Note: the PDK is modified. The flow below ran on IHP SG13G2 with a modified .lib file, in which the cells' delays, pin capacitances and power were randomly rescaled. The results are therefore not those of the original IHP SG13G2. The other PDK files (.lef, .gds, wire RC) are unchanged.

==> src/rtl/ula_arbitro_logico.sv <==
// Round-robin arbiter sharing one ULA_logico between two requesters, with
// registered ULA operands, a settle counter and a tagged valid/ready response.
module ula_arbitro_logico #(
  parameter int WIDTH       = 6,
  parameter int SEL_W       = 4,
  parameter int EXEC_CYCLES = 1
) (
  input  logic             clk,
  input  logic             rst_n,
  input  logic             req0_valid,
  input  logic [WIDTH-1:0] req0_a,
  input  logic [WIDTH-1:0] req0_b,
  input  logic [SEL_W-1:0] req0_sel,
  output logic             req0_ready,
  input  logic             req1_valid,
  input  logic [WIDTH-1:0] req1_a,
  input  logic [WIDTH-1:0] req1_b,
  input  logic [SEL_W-1:0] req1_sel,
  output logic             req1_ready,
  output logic [WIDTH-1:0] ula_a,
  output logic [WIDTH-1:0] ula_b,
  output logic [SEL_W-1:0] ula_sel,
  input  logic [WIDTH-1:0] ula_saida,
  output logic             resp_valid,
  output logic             resp_id,
  output logic [WIDTH-1:0] resp_data,
  output logic             resp_err,
  input  logic             resp_ready,
  output logic             busy
);

  typedef enum logic [1:0] {IDLE, EXEC, RESP} state_t;

  localparam logic [3:0] CNT_INIT = 4'(EXEC_CYCLES - 1);

  state_t           state;
  logic             rr_last;
  logic [3:0]       cnt;
  logic             grant1;
  logic             accept;
  logic [WIDTH-1:0] a_in;
  logic [WIDTH-1:0] b_in;
  logic [SEL_W-1:0] sel_in;

  // rr_last holds the id served last; on a tie the other requester wins.
  always_comb begin
    grant1     = req1_valid & (~req0_valid | ~rr_last);
    accept     = (state == IDLE) & (req0_valid | req1_valid);
    req0_ready = (state == IDLE) & req0_valid & ~grant1;
    req1_ready = (state == IDLE) & grant1;
    a_in       = grant1 ? req1_a   : req0_a;
    b_in       = grant1 ? req1_b   : req0_b;
    sel_in     = grant1 ? req1_sel : req0_sel;
    busy       = (state != IDLE);
  end

  always_ff @(posedge clk or negedge rst_n) begin
    if (!rst_n) begin
      state      <= IDLE;
      rr_last    <= 1'b1;
      cnt        <= '0;
      ula_a      <= '0;
      ula_b      <= '0;
      ula_sel    <= '0;
      resp_valid <= 1'b0;
      resp_id    <= 1'b0;
      resp_data  <= '0;
      resp_err   <= 1'b0;
    end else begin
      case (state)
        IDLE: begin
          if (accept) begin
            resp_id <= grant1;
            // Non-logic selects never reach the ULA; answer with an error at once.
            if (!sel_in[SEL_W-1]) begin
              resp_err   <= 1'b1;
              resp_data  <= '0;
              resp_valid <= 1'b1;
              state      <= RESP;
            end else begin
              ula_a   <= a_in;
              ula_b   <= b_in;
              ula_sel <= sel_in;
              cnt     <= CNT_INIT;
              state   <= EXEC;
            end
          end
        end
        EXEC: begin
          if (cnt == 4'd0) begin
            resp_data  <= ula_saida;
            resp_err   <= 1'b0;
            resp_valid <= 1'b1;
            state      <= RESP;
          end else begin
            cnt <= cnt - 4'd1;
          end
        end
        RESP: begin
          if (resp_ready) begin
            resp_valid <= 1'b0;
            rr_last    <= resp_id;
            state      <= IDLE;
          end
        end
        default: state <= IDLE;
      endcase
    end
  end

endmodule

==> config.mk <==
export PLATFORM = ihp-sg13g2
export DESIGN_NAME = ula_arbitro_logico
export DESIGN_NICKNAME = d
export VERILOG_FILES = /design/src/rtl/ula_arbitro_logico.sv
export SDC_FILE = /design/constraint.sdc
export NUM_CORES = 1
export LEC_CHECK = 0
export BUFFER_PORTS_ARGS = -buffer_cell sg13g2_buf_2
export CELL_PAD_IN_SITES_DETAIL_PLACEMENT = 0
export CELL_PAD_IN_SITES_GLOBAL_PLACEMENT = 2
export CORE_MARGIN = 35
export CORE_UTILIZATION = 32
export CTS_CLUSTER_DIAMETER = 100
export DETAILED_ROUTE_END_ITERATION = 12
export GPL_TIMING_DRIVEN = 0
export LIB_FILES = /design/modified/sg13g2_stdcell_typ_1p20V_25C.lib
export PLACE_DENSITY_LB_ADDON = 0.25
export SETUP_SLACK_MARGIN = 0.4
export SLEW_MARGIN = 40
export SYNTH_ARGS = -nofsm -noshare
export SYNTH_HDL_FRONTEND = slang
export SYNTH_SLANG_ARGS = --single-unit
==> constraint.sdc <==
create_clock -name clk -period 3.4 [get_ports clk]
set_clock_uncertainty 0.05 [all_clocks]
set_input_delay 0.17 -clock clk [delete_from_list [all_inputs] [get_ports clk]]
set_output_delay 0.17 -clock clk [all_outputs]
set_load 0.01 [all_outputs]
==> ihp-sg13g2_excerpts/config.mk <==
# Excerpt of ihp-sg13g2/config.mk
# The design's config.mk overrides what is set with ?=.
export DONT_USE_CELLS += \
sg13g2_lgcp_1 \
sg13g2_sighold \
sg13g2_slgcp_1 \
sg13g2_dfrbp_2
export IO_PLACER_V ?= Metal2
export IO_PLACER_H ?= Metal3
export CORE_MARGIN ?= 17.5
export PLACE_DENSITY ?= 0.65
export MIN_ROUTING_LAYER    ?= Metal2
export MAX_ROUTING_LAYER    ?= Metal5
==> ihp-sg13g2_excerpts/tech.lef <==
# Excerpt of ihp-sg13g2/lef/sg13g2_tech.lef
LAYER Metal2
  TYPE ROUTING ;
  DIRECTION VERTICAL ;
  PITCH 0.48 ;
  WIDTH 0.20 ;
END Metal2
LAYER Metal3
  TYPE ROUTING ;
  DIRECTION HORIZONTAL ;
  PITCH 0.42 ;
  WIDTH 0.20 ;
END Metal3
LAYER Metal4
  TYPE ROUTING ;
  DIRECTION VERTICAL ;
  PITCH 0.48 ;
  WIDTH 0.20 ;
END Metal4
LAYER Metal5
  TYPE ROUTING ;
  DIRECTION HORIZONTAL ;
  PITCH 0.42 ;
  WIDTH 0.20 ;
END Metal5
# Excerpt of ihp-sg13g2/lef/sg13g2_stdcell.lef
SITE CoreSite
  CLASS CORE ;
  SIZE 0.48 BY 3.78 ;
END CoreSite
==> ihp-sg13g2_excerpts/setRC.tcl <==
# Excerpt of ihp-sg13g2/setRC.tcl
# kohm/um and pF/um, for estimates until the routed wires are extracted.
set_layer_rc -layer Metal2 -resistance 2.53519E-03 -capacitance 1.69121E-04
set_layer_rc -layer Metal3 -resistance 1.54329E-03 -capacitance 1.82832E-04
set_layer_rc -layer Metal4 -resistance 6.31424E-04 -capacitance 1.66454E-04
set_layer_rc -layer Metal5 -resistance 6.84051E-04 -capacitance 8.57431E-05
set_wire_rc -signal -resistance 2.07259E-03 -capacitance 1.73072E-04
set_wire_rc -clock -resistance 2.48603E-03 -capacitance 1.44812E-04
==> ihp-sg13g2_excerpts/modified/cells.lib <==
/* modified .lib (not the original values) */
/* Excerpt of the modified library that the flow read. Cells: for some kinds of gate, the type with
   the most instances after synthesis (run 1). Some cells of the worst setup path after synthesis
   (run 1) are included. Delay tables are given for some arcs of that path, cut to the rows and
   columns near its slews and loads. Of an arc's conditions, only those that set its delay on the
   path are kept. The other tables are samples, cut to their first index points. Everything else is
   left out. */
/* /design/modified/sg13g2_stdcell_typ_1p20V_25C.lib (modified) */
library (sg13g2_stdcell_typ_1p20V_25C) {
  delay_model : table_lookup;
  capacitive_load_unit (1,pf);
  leakage_power_unit : "1pW";
  time_unit : "1ns";
  voltage_unit : "1V";
  nom_voltage : 1.2;
  power_lut_template (POWER_7x7ds1) {
    variable_1 : input_transition_time;
    variable_2 : total_output_net_capacitance;
  }
  lu_table_template (TIMING_DELAY_7x7ds1) {
    variable_1 : input_net_transition;
    variable_2 : total_output_net_capacitance;
  }
  power_lut_template (passive_POWER_7x1ds1) {
    variable_1 : input_transition_time;
  }
  cell (sg13g2_a221oi_1) {
    area : 14.5152;
    cell_leakage_power : 274.669;
    pin (Y) {
      direction : "output";
      function : "!((A1*A2)+(B1*B2)+C1)";
      timing () {
        related_pin : "B1";
        timing_sense : negative_unate;
        timing_type : combinational;
        when : "(A1 * !A2 * B2 * !C1)";
        cell_rise (TIMING_DELAY_7x7ds1) {
          index_1 ("0.0186, 0.0966, 0.174");
          index_2 ("0.001, 0.0234, 0.039");
          values ( \
            "0.105934, 0.328818, 0.481504", \
            "0.135537, 0.361805, 0.515153", \
            "0.15716, 0.390628, 0.544362" \
          );
        }
      }
      internal_power () {
        related_pin : "C1";
        rise_power (POWER_7x7ds1) {
          index_1 ("0.0186, 0.0966");
          index_2 ("0.001, 0.0234, 0.039");
          values ( \
            "0.00398377, 0.00431779, 0.0043189", \
            "0.00383061, 0.00406232, 0.00409929" \
          );
        }
      }
    }
    pin (A1) {
      direction : "input";
      capacitance : 0.00284789;
      rise_capacitance : 0.0028236;
      fall_capacitance : 0.00287218;
    }
    pin (A2) {
      direction : "input";
      capacitance : 0.00288237;
      rise_capacitance : 0.00292873;
      fall_capacitance : 0.00283602;
    }
    pin (B1) {
      direction : "input";
      capacitance : 0.00280755;
      rise_capacitance : 0.00279956;
      fall_capacitance : 0.00281554;
    }
    pin (B2) {
      direction : "input";
      capacitance : 0.00289977;
      rise_capacitance : 0.00296184;
      fall_capacitance : 0.0028377;
    }
    pin (C1) {
      direction : "input";
      capacitance : 0.00274166;
      rise_capacitance : 0.00281604;
      fall_capacitance : 0.00266729;
    }
  }
  cell (sg13g2_and2_1) {
    area : 9.072;
    cell_leakage_power : 125.225;
    pin (X) {
      direction : "output";
      function : "(A*B)";
      timing () {
        related_pin : "B";
        timing_sense : positive_unate;
        timing_type : combinational;
        cell_fall (TIMING_DELAY_7x7ds1) {
          index_1 ("0.0186, 0.0966");
          index_2 ("0.001, 0.0234");
          values ( \
            "0.0811071, 0.155714", \
            "0.128523, 0.204622" \
          );
        }
      }
    }
    pin (A) {
      direction : "input";
      capacitance : 0.00177979;
      rise_capacitance : 0.00178106;
      fall_capacitance : 0.00177852;
    }
    pin (B) {
      direction : "input";
      capacitance : 0.00177528;
      rise_capacitance : 0.00181265;
      fall_capacitance : 0.00173792;
    }
  }
  cell (sg13g2_buf_1) {
    area : 7.2576;
    cell_leakage_power : 112.523;
    pin (X) {
      direction : "output";
      function : "A";
    }
    pin (A) {
      direction : "input";
      capacitance : 0.00165227;
      rise_capacitance : 0.00167369;
      fall_capacitance : 0.00163086;
    }
  }
  cell (sg13g2_buf_8) {
    area : 23.5872;
    pin (X) {
      direction : "output";
      function : "A";
      timing () {
        related_pin : "A";
        timing_sense : positive_unate;
        timing_type : combinational;
        cell_fall (TIMING_DELAY_7x7ds1) {
          index_1 ("0.0186, 0.0966, 0.174");
          index_2 ("0.001, 0.1872, 0.312");
          values ( \
            "0.0687145, 0.140157, 0.179089", \
            "0.109216, 0.181977, 0.220975", \
            "0.136181, 0.211301, 0.250315" \
          );
        }
      }
    }
    pin (A) {
      direction : "input";
      capacitance : 0.00625302;
      rise_capacitance : 0.00635746;
      fall_capacitance : 0.00614859;
    }
  }
  cell (sg13g2_dfrbpq_1) {
    area : 48.9888;
    cell_leakage_power : 842.351;
    pin (Q) {
      direction : "output";
      function : "IQ";
      timing () {
        related_pin : "CLK";
        timing_sense : non_unate;
        timing_type : rising_edge;
        cell_fall (TIMING_DELAY_7x7ds1) {
          index_1 ("0.0186, 0.0966");
          index_2 ("0.001, 0.0234, 0.039");
          values ( \
            "0.140399, 0.190297, 0.221795", \
            "0.174624, 0.224636, 0.256259" \
          );
        }
      }
    }
    pin (CLK) {
      direction : "input";
      capacitance : 0.00274198;
      rise_capacitance : 0.00293966;
      fall_capacitance : 0.00251136;
      internal_power () {
        rise_power (passive_POWER_7x1ds1) {
          index_1 ("0.0186, 0.0966");
          values ( \
            "0.0108259, 0.0104473" \
          );
        }
      }
    }
    pin (D) {
      direction : "input";
      capacitance : 0.00140542;
      rise_capacitance : 0.00139543;
      fall_capacitance : 0.00141542;
    }
    pin (RESET_B) {
      direction : "input";
      capacitance : 0.00503579;
      rise_capacitance : 0.00504562;
      fall_capacitance : 0.0050276;
    }
    ff (IQ,IQN) {
      clear : "RESET_B'";
      clocked_on : "CLK";
      next_state : "D";
    }
  }
  cell (sg13g2_inv_1) {
    area : 5.4432;
    cell_leakage_power : 54.8128;
    pin (Y) {
      direction : "output";
      function : "!(A)";
      timing () {
        related_pin : "A";
        timing_sense : negative_unate;
        timing_type : combinational;
        cell_rise (TIMING_DELAY_7x7ds1) {
          index_1 ("0.0186, 0.0966");
          index_2 ("0.001, 0.0234");
          values ( \
            "0.0273511, 0.112913", \
            "0.0529784, 0.169414" \
          );
        }
      }
      internal_power () {
        related_pin : "A";
        rise_power (POWER_7x7ds1) {
          index_1 ("0.0186, 0.0966");
          index_2 ("0.001, 0.0234, 0.039");
          values ( \
            "0.0013969, 0.00179633, 0.00179084", \
            "0.00139649, 0.00157398, 0.00164451" \
          );
        }
      }
    }
    pin (A) {
      direction : "input";
      capacitance : 0.00209324;
      rise_capacitance : 0.00213102;
      fall_capacitance : 0.00205547;
    }
  }
  cell (sg13g2_nand2_1) {
    area : 7.2576;
    cell_leakage_power : 66.6214;
    pin (Y) {
      direction : "output";
      function : "!(A*B)";
    }
    pin (A) {
      direction : "input";
      capacitance : 0.00216445;
      rise_capacitance : 0.00219573;
      fall_capacitance : 0.00213317;
    }
    pin (B) {
      direction : "input";
      capacitance : 0.00223359;
      rise_capacitance : 0.00232202;
      fall_capacitance : 0.00214515;
    }
  }
  cell (sg13g2_nand4_1) {
    area : 10.8864;
    pin (Y) {
      direction : "output";
      function : "!(A*B*C*D)";
      timing () {
        related_pin : "C";
        timing_sense : negative_unate;
        timing_type : combinational;
        cell_fall (TIMING_DELAY_7x7ds1) {
          index_1 ("0.0186, 0.0966, 0.174, 0.3294");
          index_2 ("0.001, 0.0234");
          values ( \
            "0.099779, 0.323964", \
            "0.132098, 0.361749", \
            "0.154681, 0.394594", \
            "0.188039, 0.453589" \
          );
        }
      }
    }
    pin (A) {
      direction : "input";
      capacitance : 0.00215327;
      rise_capacitance : 0.00217685;
      fall_capacitance : 0.00212969;
    }
    pin (B) {
      direction : "input";
      capacitance : 0.00225775;
      rise_capacitance : 0.00233023;
      fall_capacitance : 0.00218527;
    }
    pin (C) {
      direction : "input";
      capacitance : 0.0022718;
      rise_capacitance : 0.00235381;
      fall_capacitance : 0.00218979;
    }
    pin (D) {
      direction : "input";
      capacitance : 0.00224951;
      rise_capacitance : 0.00234095;
      fall_capacitance : 0.00215806;
    }
  }
  cell (sg13g2_nor2_1) {
    area : 7.2576;
    cell_leakage_power : 67.9973;
    pin (Y) {
      direction : "output";
      function : "!(A+B)";
    }
    pin (A) {
      direction : "input";
      capacitance : 0.00231092;
      rise_capacitance : 0.00228926;
      fall_capacitance : 0.00233258;
    }
    pin (B) {
      direction : "input";
      capacitance : 0.00221849;
      rise_capacitance : 0.00227451;
      fall_capacitance : 0.00216246;
    }
  }
  cell (sg13g2_nor2_2) {
    area : 10.8864;
    pin (Y) {
      direction : "output";
      function : "!(A+B)";
      timing () {
        related_pin : "B";
        timing_sense : negative_unate;
        timing_type : combinational;
        cell_rise (TIMING_DELAY_7x7ds1) {
          index_1 ("0.0186, 0.0966");
          index_2 ("0.001, 0.0234");
          values ( \
            "0.0403792, 0.129112", \
            "0.0670604, 0.173215" \
          );
        }
      }
    }
    pin (A) {
      direction : "input";
      capacitance : 0.00441052;
      rise_capacitance : 0.00437578;
      fall_capacitance : 0.00444527;
    }
    pin (B) {
      direction : "input";
      capacitance : 0.00425928;
      rise_capacitance : 0.00437085;
      fall_capacitance : 0.00414771;
    }
  }
  cell (sg13g2_o21ai_1) {
    area : 9.072;
    cell_leakage_power : 125.374;
    pin (Y) {
      direction : "output";
      function : "!((A1+A2)*B1)";
      timing () {
        related_pin : "A1";
        timing_sense : negative_unate;
        timing_type : combinational;
        cell_rise (TIMING_DELAY_7x7ds1) {
          index_1 ("0.0186, 0.0966");
          index_2 ("0.001, 0.0234, 0.039");
          values ( \
            "0.0681783, 0.2281, 0.337604", \
            "0.0972553, 0.261153, 0.370945" \
          );
        }
      }
    }
    pin (A1) {
      direction : "input";
      capacitance : 0.0028321;
      rise_capacitance : 0.00290991;
      fall_capacitance : 0.00275429;
    }
    pin (A2) {
      direction : "input";
      capacitance : 0.0028061;
      rise_capacitance : 0.00296313;
      fall_capacitance : 0.00264907;
    }
    pin (B1) {
      direction : "input";
      capacitance : 0.00269609;
      rise_capacitance : 0.00277168;
      fall_capacitance : 0.0026205;
    }
  }
  cell (sg13g2_or3_1) {
    area : 12.7008;
    cell_leakage_power : 114.608;
    pin (X) {
      direction : "output";
      function : "(A+B+C)";
      timing () {
        related_pin : "A";
        timing_sense : positive_unate;
        timing_type : combinational;
        cell_rise (TIMING_DELAY_7x7ds1) {
          index_1 ("0.0186, 0.0966");
          index_2 ("0.001, 0.0234");
          values ( \
            "0.0839233, 0.171856", \
            "0.137075, 0.22552" \
          );
        }
      }
    }
    pin (A) {
      direction : "input";
      capacitance : 0.00212727;
      rise_capacitance : 0.00213594;
      fall_capacitance : 0.0021186;
    }
    pin (B) {
      direction : "input";
      capacitance : 0.00207266;
      rise_capacitance : 0.00210279;
      fall_capacitance : 0.00204252;
    }
    pin (C) {
      direction : "input";
      capacitance : 0.00197053;
      rise_capacitance : 0.0020495;
      fall_capacitance : 0.00189156;
    }
  }
}
(results with the modified .lib)
Word-level counts from Yosys, hierarchy flattened:

Index checks and enable logic that the tools add are counted.

* bits in registers: 32
* input bits: 43
* output and inout bits: 28
* logic and storage cells: 64

* add/subtract/negate cells: 1
* equal/unequal tests: 8
* mux-type cells: 23
* bitwise operators: 10
* reduce and logical (&&, ||, !) cells: 12

Operators with widths (count)
* $mux W6: 5
* $mux W4: 4
* $ne A2 B2 Y1 const B: 6
* $pmux W6 S2: 1
* $mux W2: 4
* $pmux W4 S2: 1
* $reduce_and A4 Y1: 2
* $pmux W2 S3: 1
* $reduce_and A3 Y1: 2
* $and A1 B1 Y1: 5
* $mux W1: 5
* $reduce_and A5 Y1: 1
* $logic_not A4 Y1: 1
* $reduce_and A2 Y1: 2
* $reduce_bool A2 Y1: 2
* $sub A4 B1 Y4 const B: 1
* $not A1 Y1: 3
* $pmux W1 S3: 1
* $reduce_bool A3 Y1: 1
* $eq A2 B1 Y1 const B: 1
* $eq A2 B2 Y1 const B: 1
* $logic_not A2 Y1: 1
* $or A1 B1 Y1: 2
* $pmux W1 S2: 1

Depth between registers and ports, before layout:

Gate-level depths: netlist (run 1).

* word-level depth: 7
* depth in mapped cells: 8

Least setup slack after synthesis (run 1):

Ideal clock, no wire load.

* path kind: reg-to-reg
* from: reg state[0]
* to: reg ula_a[0]
* library setup time: 0.128 ns
* arrival time: 1.022 ns
* data required time: 3.222 ns
* path slack: 2.199 ns
* stages on the path, launching flop included: 9
* cell sequence: dfrbpq_1 buf_8 nor2_2 nand4_1 buf_4 and2_1 buf_4 buf_8 a221oi_1

* longest elaborated chain between the ends: 3

RTL lines
* from (decl): RTL line 36 `state_t state;`
* from (signal assigned): RTL line 59 `state <= IDLE;`
* from (signal assigned): RTL line 79 `state <= RESP;`
* from (signal assigned): RTL line 85 `state <= EXEC;`
* $logic_not A2 Y1 (*): RTL line 48, 70
* $and A1 B1 Y1: RTL line 48 `accept = (state == IDLE) & (req0_valid | req1_valid);`
* $reduce_and A3 Y1 (no line) (*)
* to (signal assigned): RTL line 81 `ula_a <= a_in;`
* to (decl): RTL line 20 `output logic [WIDTH-1:0] ula_a,`

Every way passes the cells marked *; elsewhere a longest branch is shown, timed or not.
A chain may end at the register's enable or synchronous reset.

Worst setup path after layout (run 1):

* from: reg state[0]
* to: reg ula_b[4]

* longest elaborated chain between the ends: 3

RTL lines
* $logic_not A2 Y1 (*): RTL line 48, 70
* $and A1 B1 Y1: RTL line 48
* $reduce_and A3 Y1 (no line) (*)
* to (signal assigned): RTL line 82 `ula_b <= b_in;`
* to (decl): RTL line 21 `output logic [WIDTH-1:0] ula_b,`

Marked as above.

Cells and area after synthesis (run 1), for the excerpt's cell types:

Cells by type
* inv_1: count 42, area of all instances 228.6 um2
* dfrbpq_1: count 32, area of all instances 1567.6 um2
* nor2_1: count 22, area of all instances 159.7 um2
* a221oi_1: count 17, area of all instances 246.8 um2
* o21ai_1: count 15, area of all instances 136.1 um2
* nand2_1: count 14, area of all instances 101.6 um2
* and2_1: count 4, area of all instances 36.3 um2
* buf_1: count 3, area of all instances 21.8 um2
* buf_8: count 2, area of all instances 47.2 um2
* or3_1: count 2, area of all instances 25.4 um2
* nand4_1: count 1, area of all instances 10.9 um2
* nor2_2: count 1, area of all instances 10.9 um2
* types not in the excerpt (12): count 29, area of all instances 297.5 um2
* total: count 184, area of all instances 2890.3 um2

Slew, load and delay along the worst setup path after synthesis (run 1):

Ideal clock, no wire load.

* path kind: reg-to-reg
* launch clock arrival: 0.0000 ns

Arcs
* dfrbpq_1: timing arc CLK to Q, transitions rise to fall, input transition 0.0000 ns, load 0.0062 pF, cell delay 0.1437 ns
* buf_8: timing arc A to X, transitions fall to fall, input transition 0.0266 ns, load 0.0164 pF, cell delay 0.0788 ns
* nor2_2: timing arc B to Y, transitions fall to rise, input transition 0.0241 ns, load 0.0226 pF, cell delay 0.1292 ns
* nand4_1: timing arc C to Y, transitions rise to fall, input transition 0.1451 ns, load 0.0026 pF, cell delay 0.1630 ns
* buf_4: timing arc A to X, transitions fall to fall, input transition 0.0973 ns, load 0.0163 pF, cell delay 0.1208 ns
* and2_1: timing arc B to X, transitions fall to fall, input transition 0.0328 ns, load 0.0026 pF, cell delay 0.0950 ns
* buf_4: timing arc A to X, transitions fall to fall, input transition 0.0290 ns, load 0.0230 pF, cell delay 0.0902 ns
* buf_8: timing arc A to X, transitions fall to fall, input transition 0.0357 ns, load 0.0275 pF, cell delay 0.0878 ns
* a221oi_1: timing arc B1 to Y, transitions fall to rise, input transition 0.0288 ns, load 0.0014 pF, cell delay 0.1137 ns

* arrival time: 1.0223 ns
* data required time: 3.2216 ns
* path slack: 2.1993 ns

(results with the modified .lib)
==> impl_metrics.json, run 1 <==
{
  "cp.arrival_ns": 1.69,
  "synth_cells": 184,
  "yosysSeqAreaShare_pct": 54.24,
  "drv_fanout": 0,
  "ys_warn_count": 1,
  "syn_area_per_cell_sq_um": 15.71,
  "tightest_slew_ns": 0.5141,
  "wl_per_cell_microns": 30.04,
  "synth_nets": 227,
  "ios": 71,
  "start_util_pct": 33.69,
  "cap_violations": 0,
  "overflow": 0,
  "ant_nets": 0,
  "setup_viol": 0,
  "drc": 0,
  "worst-path-max-fanout": 8,
  "vias": 1455,
  "grt_usage_pct": 4.067,
  "core_sq_mm": 0.008578,
  "crit_buf_inv": 6,
  "max_freq_mhz": 606.5,
  "synth_mux_area_share_pct": 0,
  "grt_pass1_vias": 1585,
  "synth-compound-area-share_pct": 16.44,
  "routed-wl-metal3_mm": 3.904,
  "leakagePower_nw": 510.8,
  "htreeDepth": 3,
  "synth_area_sq_mm": 0.002890,
  "wl_mm": 8.170,
  "diodes": 0,
  "layout.nets": 317,
  "routed_via_density": 5.349,
  "antenna_found_initial": 0,
  "dieArea_sq_mm": 0.02724,
  "multiInputGateArea_sq_um": 987.0,
  "p_per_area_mw_per_mm2": 354.5,
  "relSlewSlack_pct": 79.49,
  "postCtsSetupRepairBufs": 0,
  "endpoint_kind": "flop",
  "worstSetupPathType": "flop to flop",
  "cts_buffer_depth": 2,
  "p_clk_share_pct": 13.1,
  "combPwrFrac_pct": 31.0,
  "synthToLayoutAreaGrowth_pct": 28.75,
  "hold_buffers": 0,
  "synth_comb_area_leader": "simple AND/OR/NAND/NOR gates",
  "setup_tns_ns": 0,
  "regArea_sq_mm": 0.001568,
  "route.metal4.wl_microns": 3,
  "tapCellCount": 0,
  "dp_hpwl_mm": 6.708,
  "clkTransAtPathRegs_ns": 0.04,
  "synth.distinct_cells": 24,
  "clock_latency_ns": 0.23,
  "seq_power_share_pct": 55.9,
  "required_ns": 3.45,
  "max_stage_delay_ns": 0.19,
  "layout_commonest_cell": "buf_2",
  "fin_crit_ns": 1.649,
  "fin_crit_sh_pct": 48.49,
  "placed_cell_area_sq_mm": 0.003591,
  "internal_power_uw": 961.1,
  "final_cell_mix": "buf_2, inv_1, dfrbpq_1",
  "postCtsResizedCells": 0,
  "ys_seq_elements": 32,
  "p_switching_uw": 357.5,
  "ir_drop_uv": 2210,
  "swShare_pct": 27.11,
  "drive_above_1_share_pct": 31.25,
  "grt_max_degree": 9,
  "place_congestion": 0.5449,
  "grt_setup_unrepaired": "no",
  "critical_path.top_delay_family": "buffers and inverters",
  "cts_tree": "built",
  "cp_cell_sequence": "buf_8, nor2_2, buf_1, nand4_1, buf_4, and2_1, buf_4, buf_8, buf_1, a221oi_1",
  "die_w_microns": 165.0,
  "first_iter_violations": 55,
  "grt_pass1_wl_mm": 11.47,
  "stdcell_area_sq_mm": 0.003721,
  "status": "completed",
  "fill_cells": 560,
  "dp_cells": 263,
  "clock_sinks": 32,
  "first_pass_iters": 4,
  "hold_viol_final": 0,
  "crit_path_start_kind": "flop",
  "drt-metal2-wl_mm": 4.261,
  "numCtsBuffers": 9,
  "io_buffers": 70,
  "layout.cells.non_filler": 272,
  "hp-class": "input port to flop",
  "row_count": 24,
  "synth-simple-area-share_pct": 17.70,
  "slew_viol_final": 0,
  "cts_root_buf": "buf_4",
  "cp_slowest_cell": "buf_1",
  "die_h_microns": 165.0,
  "synth-xor-area-share_pct": 0
}
kinds of logic (layout without fill, tap and decap cells):
kind of cell           count (synthesis)  in the layout
AND/OR/NAND/NOR                       61             61
flip-flops                            32             32
AO/OA/AOI/OAI                         41             41
buffers and inverters                 50            138
registers in the layout, indices dropped and copies added (netlist names):
register,flops
ula_a,6
cnt,4
resp_id,1
resp_err,1
rr_last,1
ula_b,6
state,2
resp_data,6
ula_sel,4
resp_valid,1
worst register-to-register path, stage by stage (launching register included):
cell and delay [ns]:
dfrbpq_1 0.16, buf_8 0.08, nor2_2 0.08, buf_1 0.19
nand4_1 0.18, buf_4 0.14, and2_1 0.11, buf_4 0.10
buf_8 0.09, buf_1 0.16, a221oi_1 0.18
through the flow:
stage | hold slack [ns] | setup WS [ns] | util (%) | total power [mW]
detailed placement | 0.2182 | 1.778 | 41.86 | 1.165
floorplan | 0.2030 | 2.199 | - | 0.9554
CTS | 0.05069 | 1.727 | 43.38 | 1.341
global placement | 0.2112 | 1.945 | 41.10 | 1.158
global route | 0.04962 | 1.635 | 43.38 | 1.407
finish | 0.06174 | 1.751 | 43.38 | 1.319
worst paths after layout:
check / startpoint / end / slack (ns) / cells past startpoint
worst min register to register: resp_err$_DFFE_PN0P_ / resp_err$_DFFE_PN0P_ / 0.23 / 2
worst max register to register: state[0]$_DFFE_PN0P_ / ula_b[4]$_DFFE_PN0P_ / 1.75 / 10
worst max-delay path: state[0]$_DFFE_PN0P_ / ula_b[4]$_DFFE_PN0P_ / 1.75 / 10
worst min-delay path: ula_saida[4] / resp_data[4]$_DFFE_PN0P_ / 0.06 / 3
max in group asynchronous: rst_n / ula_b[1]$_DFFE_PN0P_ / 2.68 / 3
min in group asynchronous: rst_n / state[1]$_DFFE_PN0P_ / 0.26 / 2
layer usage:
| layer | share of wire, % | vias to the layer above | global-route usage, % |
|---|---|---|---|
| Metal5 | 0 | - | 0 |
| Metal4 | 0.037 | 0 | 0 |
| Metal3 | 48 | 2 | 7.127 |
| Metal2 | 52 | 647 | 9.355 |
| Metal1 | - | 806 | - |
cell usage after synthesis:
cell,instances,share of area [%]
a21o_1,2,0.88
a21oi_1,5,1.6
a221oi_1,17,8.5
a22oi_1,2,0.75
and2_1,4,1.3
and3_1,2,0.88
buf_1,3,0.75
buf_2,1,0.31
buf_4,2,1.0
buf_8,2,1.6
dfrbpq_1,32,54
inv_1,42,7.9
nand2_1,14,3.5
nand2b_1,6,1.9
nand3_1,3,0.94
nand3b_1,1,0.44
nand4_1,1,0.38
nor2_1,22,5.5
nor2_2,1,0.38
nor2b_1,1,0.31
nor3_1,3,0.94
nor4_1,1,0.38
o21ai_1,15,4.7
or3_1,2,0.88
cell type report:
class,count,area share (%)
sequential,32,42.13
multi-input combinational,102,26.52
timing repair buffer,79,18.82
inverter,42,6.143
clock buffer,9,3.510
buffer,8,2.877
power by group through the flow:
| stage | combinational, mW | sequential, mW | clock (mW) |
|---|---|---|---|
| finish | 0.409 | 0.738 | 0.173 |
| global route | 0.465 | 0.751 | 0.191 |
| floorplan | 0.188 | 0.768 | 0 |
| CTS | 0.424 | 0.740 | 0.177 |
| detailed placement | 0.422 | 0.744 | 0 |
| global placement | 0.415 | 0.743 | 0 |
(Power assumes the default switching activity.)
==> run 2, diff against run 1 <==
--- a/config.mk
+++ b/config.mk
@@ -9,7 +9,7 @@
 export CELL_PAD_IN_SITES_DETAIL_PLACEMENT = 0
 export CELL_PAD_IN_SITES_GLOBAL_PLACEMENT = 2
 export CORE_MARGIN = 35
-export CORE_UTILIZATION = 32
+export CORE_UTILIZATION = 30
 export CTS_CLUSTER_DIAMETER = 100
 export DETAILED_ROUTE_END_ITERATION = 12
 export GPL_TIMING_DRIVEN = 0
==> constraint.sdc (replaced) <==
create_clock -name clk -period 1.55 [get_ports clk]
set_clock_uncertainty 0.05 [all_clocks]
set_input_delay 0.0775 -clock clk [delete_from_list [all_inputs] [get_ports clk]]
set_output_delay 0.0775 -clock clk [all_outputs]
set_load 0.01 [all_outputs]
(results with the modified .lib)
==> run 2 against run 1 <==
  * Critical path depth did not move
  * Via count rose by 15%
  * Routed wire length increased by 12%
  * Worst hold slack got worse by 0.044 ns
  * Fmax up 26%
  * Non-clock buffer count is 57 higher
  * Setup slack worse by 1.5 ns
  * Register-to-register slack worse by 1.5 ns
  * Clock power is 120% higher
  * Power up 140%
  * Flip-flop and latch count stayed put
  * Critical endpoint is now ula_sel[0]$_DFFE_PN0P_
==> impl_metrics.json, run 2 (same netlist as run 1, synthesis figures left out) <==
{
  "setup_tns_ns": 0,
  "routed-wl-metal3_mm": 4.426,
  "grt_setup_unrepaired": "yes",
  "numCtsBuffers": 9,
  "largestRegisters": "resp_data: 6 flops, ula_a: 6 flops, ula_b: 6 flops",
  "antenna_found_initial": 0,
  "reg2reg_setup_slack_ns": 0.24,
  "vias": 1680,
  "route.metal4.wl_microns": 148,
  "endpoint_kind": "flop",
  "ir_drop_uv": 5523,
  "start_util_pct": 31.24,
  "ios": 71,
  "drive_above_1_share_pct": 31.91,
  "worst-path-max-fanout": 6,
  "cts_buffer_depth": 2,
  "clkTransAtPathRegs_ns": 0.04,
  "dieArea_sq_mm": 0.02828,
  "grt_pass1_wl_mm": 13.20,
  "cap_violations": 0,
  "stdcell_area_sq_mm": 0.004638,
  "max_freq_mhz": 765.9,
  "final_cell_mix": "buf_2, inv_1, dlygate4sd3_1",
  "dp_cells": 263,
  "overflow": 0,
  "drv_fanout": 0,
  "r2r_end": "ula_sel[0]$_DFFE_PN0P_",
  "grt_pass1_vias": 1825,
  "dp_hpwl_mm": 6.672,
  "synthToLayoutAreaGrowth_pct": 60.45,
  "layout.cells.non_filler": 329,
  "htreeDepth": 3,
  "fin_crit_ns": 1.306,
  "hold_viol_final": 0,
  "layout_commonest_cell": "buf_2",
  "tightest_slew_ns": 0.2646,
  "grt_usage_pct": 4.393,
  "clock_latency_ns": 0.23,
  "ant_nets": 0,
  "cp.arrival_ns": 1.36,
  "io_buffers": 70,
  "worstSetupPathType": "flop to flop",
  "wl_mm": 9.190,
  "hold_start": "req0_sel[0]",
  "tapCellCount": 0,
  "grt_max_degree": 9,
  "first_pass_iters": 4,
  "leakagePower_nw": 509.1,
  "wl_per_cell_microns": 27.93,
  "reg2regPathDepth": 10,
  "relSlewSlack_pct": 89.45,
  "worst_hold_path.num_cells": 3,
  "die_w_microns": 168.2,
  "setup_viol": 0,
  "status": "completed",
  "drt-metal2-wl_mm": 4.615,
  "drc": 0,
  "p_per_area_mw_per_mm2": 685.8,
  "hp-class": "input port to flop",
  "place_congestion": 0.5314,
  "required_ns": 1.60,
  "fin_crit_sh_pct": 84.24,
  "clock_sinks": 32,
  "die_h_microns": 168.2,
  "cts_tree": "built",
  "row_count": 25,
  "r2r_start": "state[0]$_DFFE_PN0P_",
  "slew_viol_final": 0,
  "crit_path_start_kind": "flop",
  "first_iter_violations": 83,
  "total_power_mw": 3.180,
  "cts_root_buf": "buf_4",
  "routed_via_density": 5.106,
  "layout.nets": 374,
  "holdPathEnd": "ula_sel[0]$_DFFE_PN0P_",
  "placed_cell_area_sq_mm": 0.003591,
  "core_sq_mm": 0.009253,
  "diodes": 0,
  "whs_ns": 0.01751
}
==> run 2: repair_timing <==
action                                  CTS  global route
endpoints found under the hold margin    20             3
setup buffers                            19             3
cloned                                    0             0
pin swaps                                 8             8
resized for setup                        17            12
hold buffers                             31             4
endpoints found under the setup margin   26            28
==> run 2: power breakdown <==
group | switching [mW] | internal [mW]
Sequential | 0.0949 | 1.53
Clock | 0.184 | 0.190
Combinational | 0.560 | 0.619
==> run 2: worst max-delay path by stage <==
stage               slack, ns                        to                  from  cells after the start
global placement         0.09  resp_data[3]$_DFFE_PN0P_  state[0]$_DFFE_PN0P_                      5
finish                   0.24    ula_sel[0]$_DFFE_PN0P_  state[0]$_DFFE_PN0P_                     10
floorplan                0.36      ula_a[0]$_DFFE_PN0P_  state[0]$_DFFE_PN0P_                      8
global route             0.13      ula_b[3]$_DFFE_PN0P_  state[0]$_DFFE_PN0P_                     10
CTS                      0.21      ula_b[3]$_DFFE_PN0P_  state[0]$_DFFE_PN0P_                     10
detailed placement      -0.05      ula_b[4]$_DFFE_PN0P_  state[0]$_DFFE_PN0P_                     10
==> run 2: cell type report <==
cell class | count | area, sq um
plain buffers | 8 | 147.0
multi-input cells | 102 | 1007
flip-flops and latches | 32 | 1571
fillers | 537 | 4616
inverters | 42 | 230.4
repair buffers | 136 | 1551
clock buffers | 9 | 130.6
==> run 2: metrics by stage <==
step	util [%]	setup slack, ns
6_report	50.12	0.2443
5_1_grt	50.12	0.1339
4_1_cts	48.57	0.2121
3_5_place_dp	38.80	-0.05149
3_3_place_gp	38.10	0.08961
2_1_floorplan	-	0.3620
==> run 2: worst max-delay path, cell delays in order (launching register included) <==
cell	delay, ns
dfrbpq_1	0.16
buf_8	0.08
nor2_2	0.08
buf_8	0.10
nand4_1	0.10
buf_4	0.11
and2_1	0.10
buf_8	0.09
buf_1	0.08
buf_8	0.09
a221oi_1	0.14
==> run 2: metal layers <==
metal / vias to the layer above / track usage, % / part of all wire, %
Metal1: 923 / - / -
Metal5: - / 0 / 0
Metal3: 16 / 8.067 / 48
Metal4: 0 / 0.1391 / 1.6
Metal2: 741 / 9.490 / 50
==> run 3, diff against run 2 <==
==> constraint.sdc (replaced) <==
create_clock -name clk -period 1.3 [get_ports clk]
set_clock_uncertainty 0.05 [all_clocks]
set_input_delay 0.065 -clock clk [delete_from_list [all_inputs] [get_ports clk]]
set_output_delay 0.065 -clock clk [all_outputs]
set_load 0.01 [all_outputs]
(results with the modified .lib)
==> run 3 against run 2 <==
  * The flow now finishes with violations (setup timing)
  * Die area stayed put
  * Routed wire length up 3.1%
  * Sequential share of layout area shrank 2.8 points
  * Fmax is 5.4% lower
  * Highest routed layer unchanged
  * Worst hold slack got worse by 0.0061 ns
  * Largest power group unchanged
  * Flip-flop and latch count unchanged
  * Combinational power increased by 51%
  * Sequential power rose by 19%
==> impl_metrics.json, run 3 (same netlist as run 1, synthesis figures left out) <==
{
  "htreeDepth": 3,
  "diodes": 0,
  "ant_nets": 0,
  "drv_fanout": 0,
  "overflow": 0,
  "cap_violations": 0,
  "holdPathEnd": "rr_last$_DFFE_PN1P_",
  "fin_crit_ns": 1.380,
  "grt_setup_unrepaired": "yes",
  "r2r_end": "ula_a[0]$_DFFE_PN0P_",
  "wl_mm": 9.478,
  "tightest_slew_ns": 0.2803,
  "crit_top_cell": "buf_8",
  "antenna_found_initial": 0,
  "core_sq_mm": 0.009253,
  "max_stage_delay_ns": 0.17,
  "final_cell_mix": "buf_2, inv_1, dlygate4sd3_1",
  "layout_commonest_cell": "buf_2",
  "clock_latency_ns": 0.23,
  "stdcell_area_sq_mm": 0.005044,
  "drive_above_1_share_pct": 35.76,
  "ir_drop_uv": 9553,
  "worstSetupPathType": "flop to flop",
  "die_h_microns": 168.2,
  "largestRegisters": "resp_data: 6 flops, ula_a: 6 flops, ula_b: 6 flops",
  "io_buffers": 70,
  "route.metal4.wl_microns": 131,
  "endpoint_kind": "flop",
  "grt_max_degree": 9,
  "worst-path-max-fanout": 8,
  "p_per_area_mw_per_mm2": 824.9,
  "setup_ws_ns": -0.07952,
  "routed-wl-metal3_mm": 4.479,
  "synthToLayoutAreaGrowth_pct": 74.51,
  "crit_buf_inv": 6,
  "first_iter_violations": 59,
  "tapCellCount": 0,
  "critical_path.top_delay_family": "buffers and inverters",
  "start_util_pct": 31.24,
  "worst_hold_path.num_cells": 3,
  "drc": 0,
  "row_count": 25,
  "dp_hpwl_mm": 6.722,
  "required_ns": 1.33,
  "die_w_microns": 168.2,
  "cts_root_buf": "buf_4",
  "crit_path_start_kind": "flop",
  "place_congestion": 0.5300,
  "placed_cell_area_sq_mm": 0.003614,
  "cts_tree": "built",
  "routed_via_density": 5.145,
  "grt_pass1_wl_mm": 13.11,
  "layout.nets": 389,
  "ios": 71,
  "vias": 1770,
  "grt_pass1_vias": 1838,
  "grt_usage_pct": 4.328,
  "fin_crit_sh_pct": 106.1,
  "r2r_start": "state[0]$_DFFE_PN0P_",
  "cp_slowest_cell": "a221oi_1",
  "total_power_mw": 4.161,
  "drt-metal2-wl_mm": 4.868,
  "clkTransAtPathRegs_ns": 0.04,
  "numCtsBuffers": 9,
  "hp-class": "input port to flop",
  "setup_viol": 19,
  "hold_start": "resp_ready",
  "leakagePower_nw": 467.8,
  "clock_sinks": 32,
  "violations": "setup timing",
  "pre_cts_ws_ns": -0.3062,
  "slew_viol_final": 0,
  "dieArea_sq_mm": 0.02828,
  "wl_per_cell_microns": 27.55,
  "status": "finished, violations left",
  "reg2regPathDepth": 10,
  "hold_viol_final": 0,
  "cp_cell_sequence": "buf_8, nor2_2, buf_8, buf_1, nand3_1, and2_1, buf_8, buf_16, buf_16, a221oi_1",
  "cp.arrival_ns": 1.41,
  "reg2reg_setup_slack_ns": -0.08,
  "first_pass_iters": 4,
  "cts_buffer_depth": 2,
  "relSlewSlack_pct": 88.82,
  "max_freq_mhz": 724.9
}
run 3: layout make-up:
cell class                 count  area [sq um]
fill                         537          4209
inverter                      42         243.1
timing repair buffer         151          1903
sequential                    32          1569
buffer                         8         156.0
clock buffer                   9         130.6
multi-input combinational    102          1041
run 3: per-layer routing:
| layer | part of all wire, % | GRT usage [%] | vias to the layer above |
|---|---|---|---|
| Metal1 | - | - | 953 |
| Metal5 | 0 | 0 | - |
| Metal3 | 47 | 7.823 | 20 |
| Metal4 | 1.4 | 0 | 0 |
| Metal2 | 51 | 9.645 | 797 |
run 3: report_power, final:
part,internal (mW),switching [mW]
clock,0.227,0.216
sequential,1.83,0.113
combinational,1.03,0.751
total,3.08,1.08
run 3: how the worst max path moves through the flow:
stage	startpoint	to	slack, ns	depth (start not counted)
floorplan	state[0]$_DFFE_PN0P_	ula_a[0]$_DFFE_PN0P_	0.11	8
global placement	state[1]$_DFFE_PN0P_	resp_data[3]$_DFFE_PN0P_	-0.19	4
detailed placement	state[0]$_DFFE_PN0P_	ula_sel[2]$_DFFE_PN0P_	-0.31	10
CTS	state[0]$_DFFE_PN0P_	ula_b[1]$_DFFE_PN0P_	-0.03	10
global route	state[0]$_DFFE_PN0P_	ula_a[0]$_DFFE_PN0P_	-0.18	10
finish	state[0]$_DFFE_PN0P_	ula_a[0]$_DFFE_PN0P_	-0.08	10
run 3: metrics by stage:
step	std cells	setup TNS (ns)	util, %	hold slack [ns]
final	344	-0.5882	54.51	0.01144
after CTS	330	-0.2528	50.55	0.001648
after global routing	344	-2.559	54.51	0.006116
after floorplan	184	0	-	0.1033
after global placement	254	-1.640	38.35	0.1887
after detailed placement	263	-3.572	39.06	0.1882
run 3: tightest hold or removal path, cell delays in order:
cell and delay [ns]:
buf_2 0.07, nand2_2 0.06, o21ai_1 0.06
run 3: timing repair:
action / 4_1_cts / 5_1_grt
pin swaps: 13 / 12
endpoints found under the setup margin: 32 / 35
gates cloned: 0 / 0
gates resized for setup: 28 / 32
setup buffers: 25 / 11
hold endpoints to repair: 21 / 3
hold buffers: 33 / 3
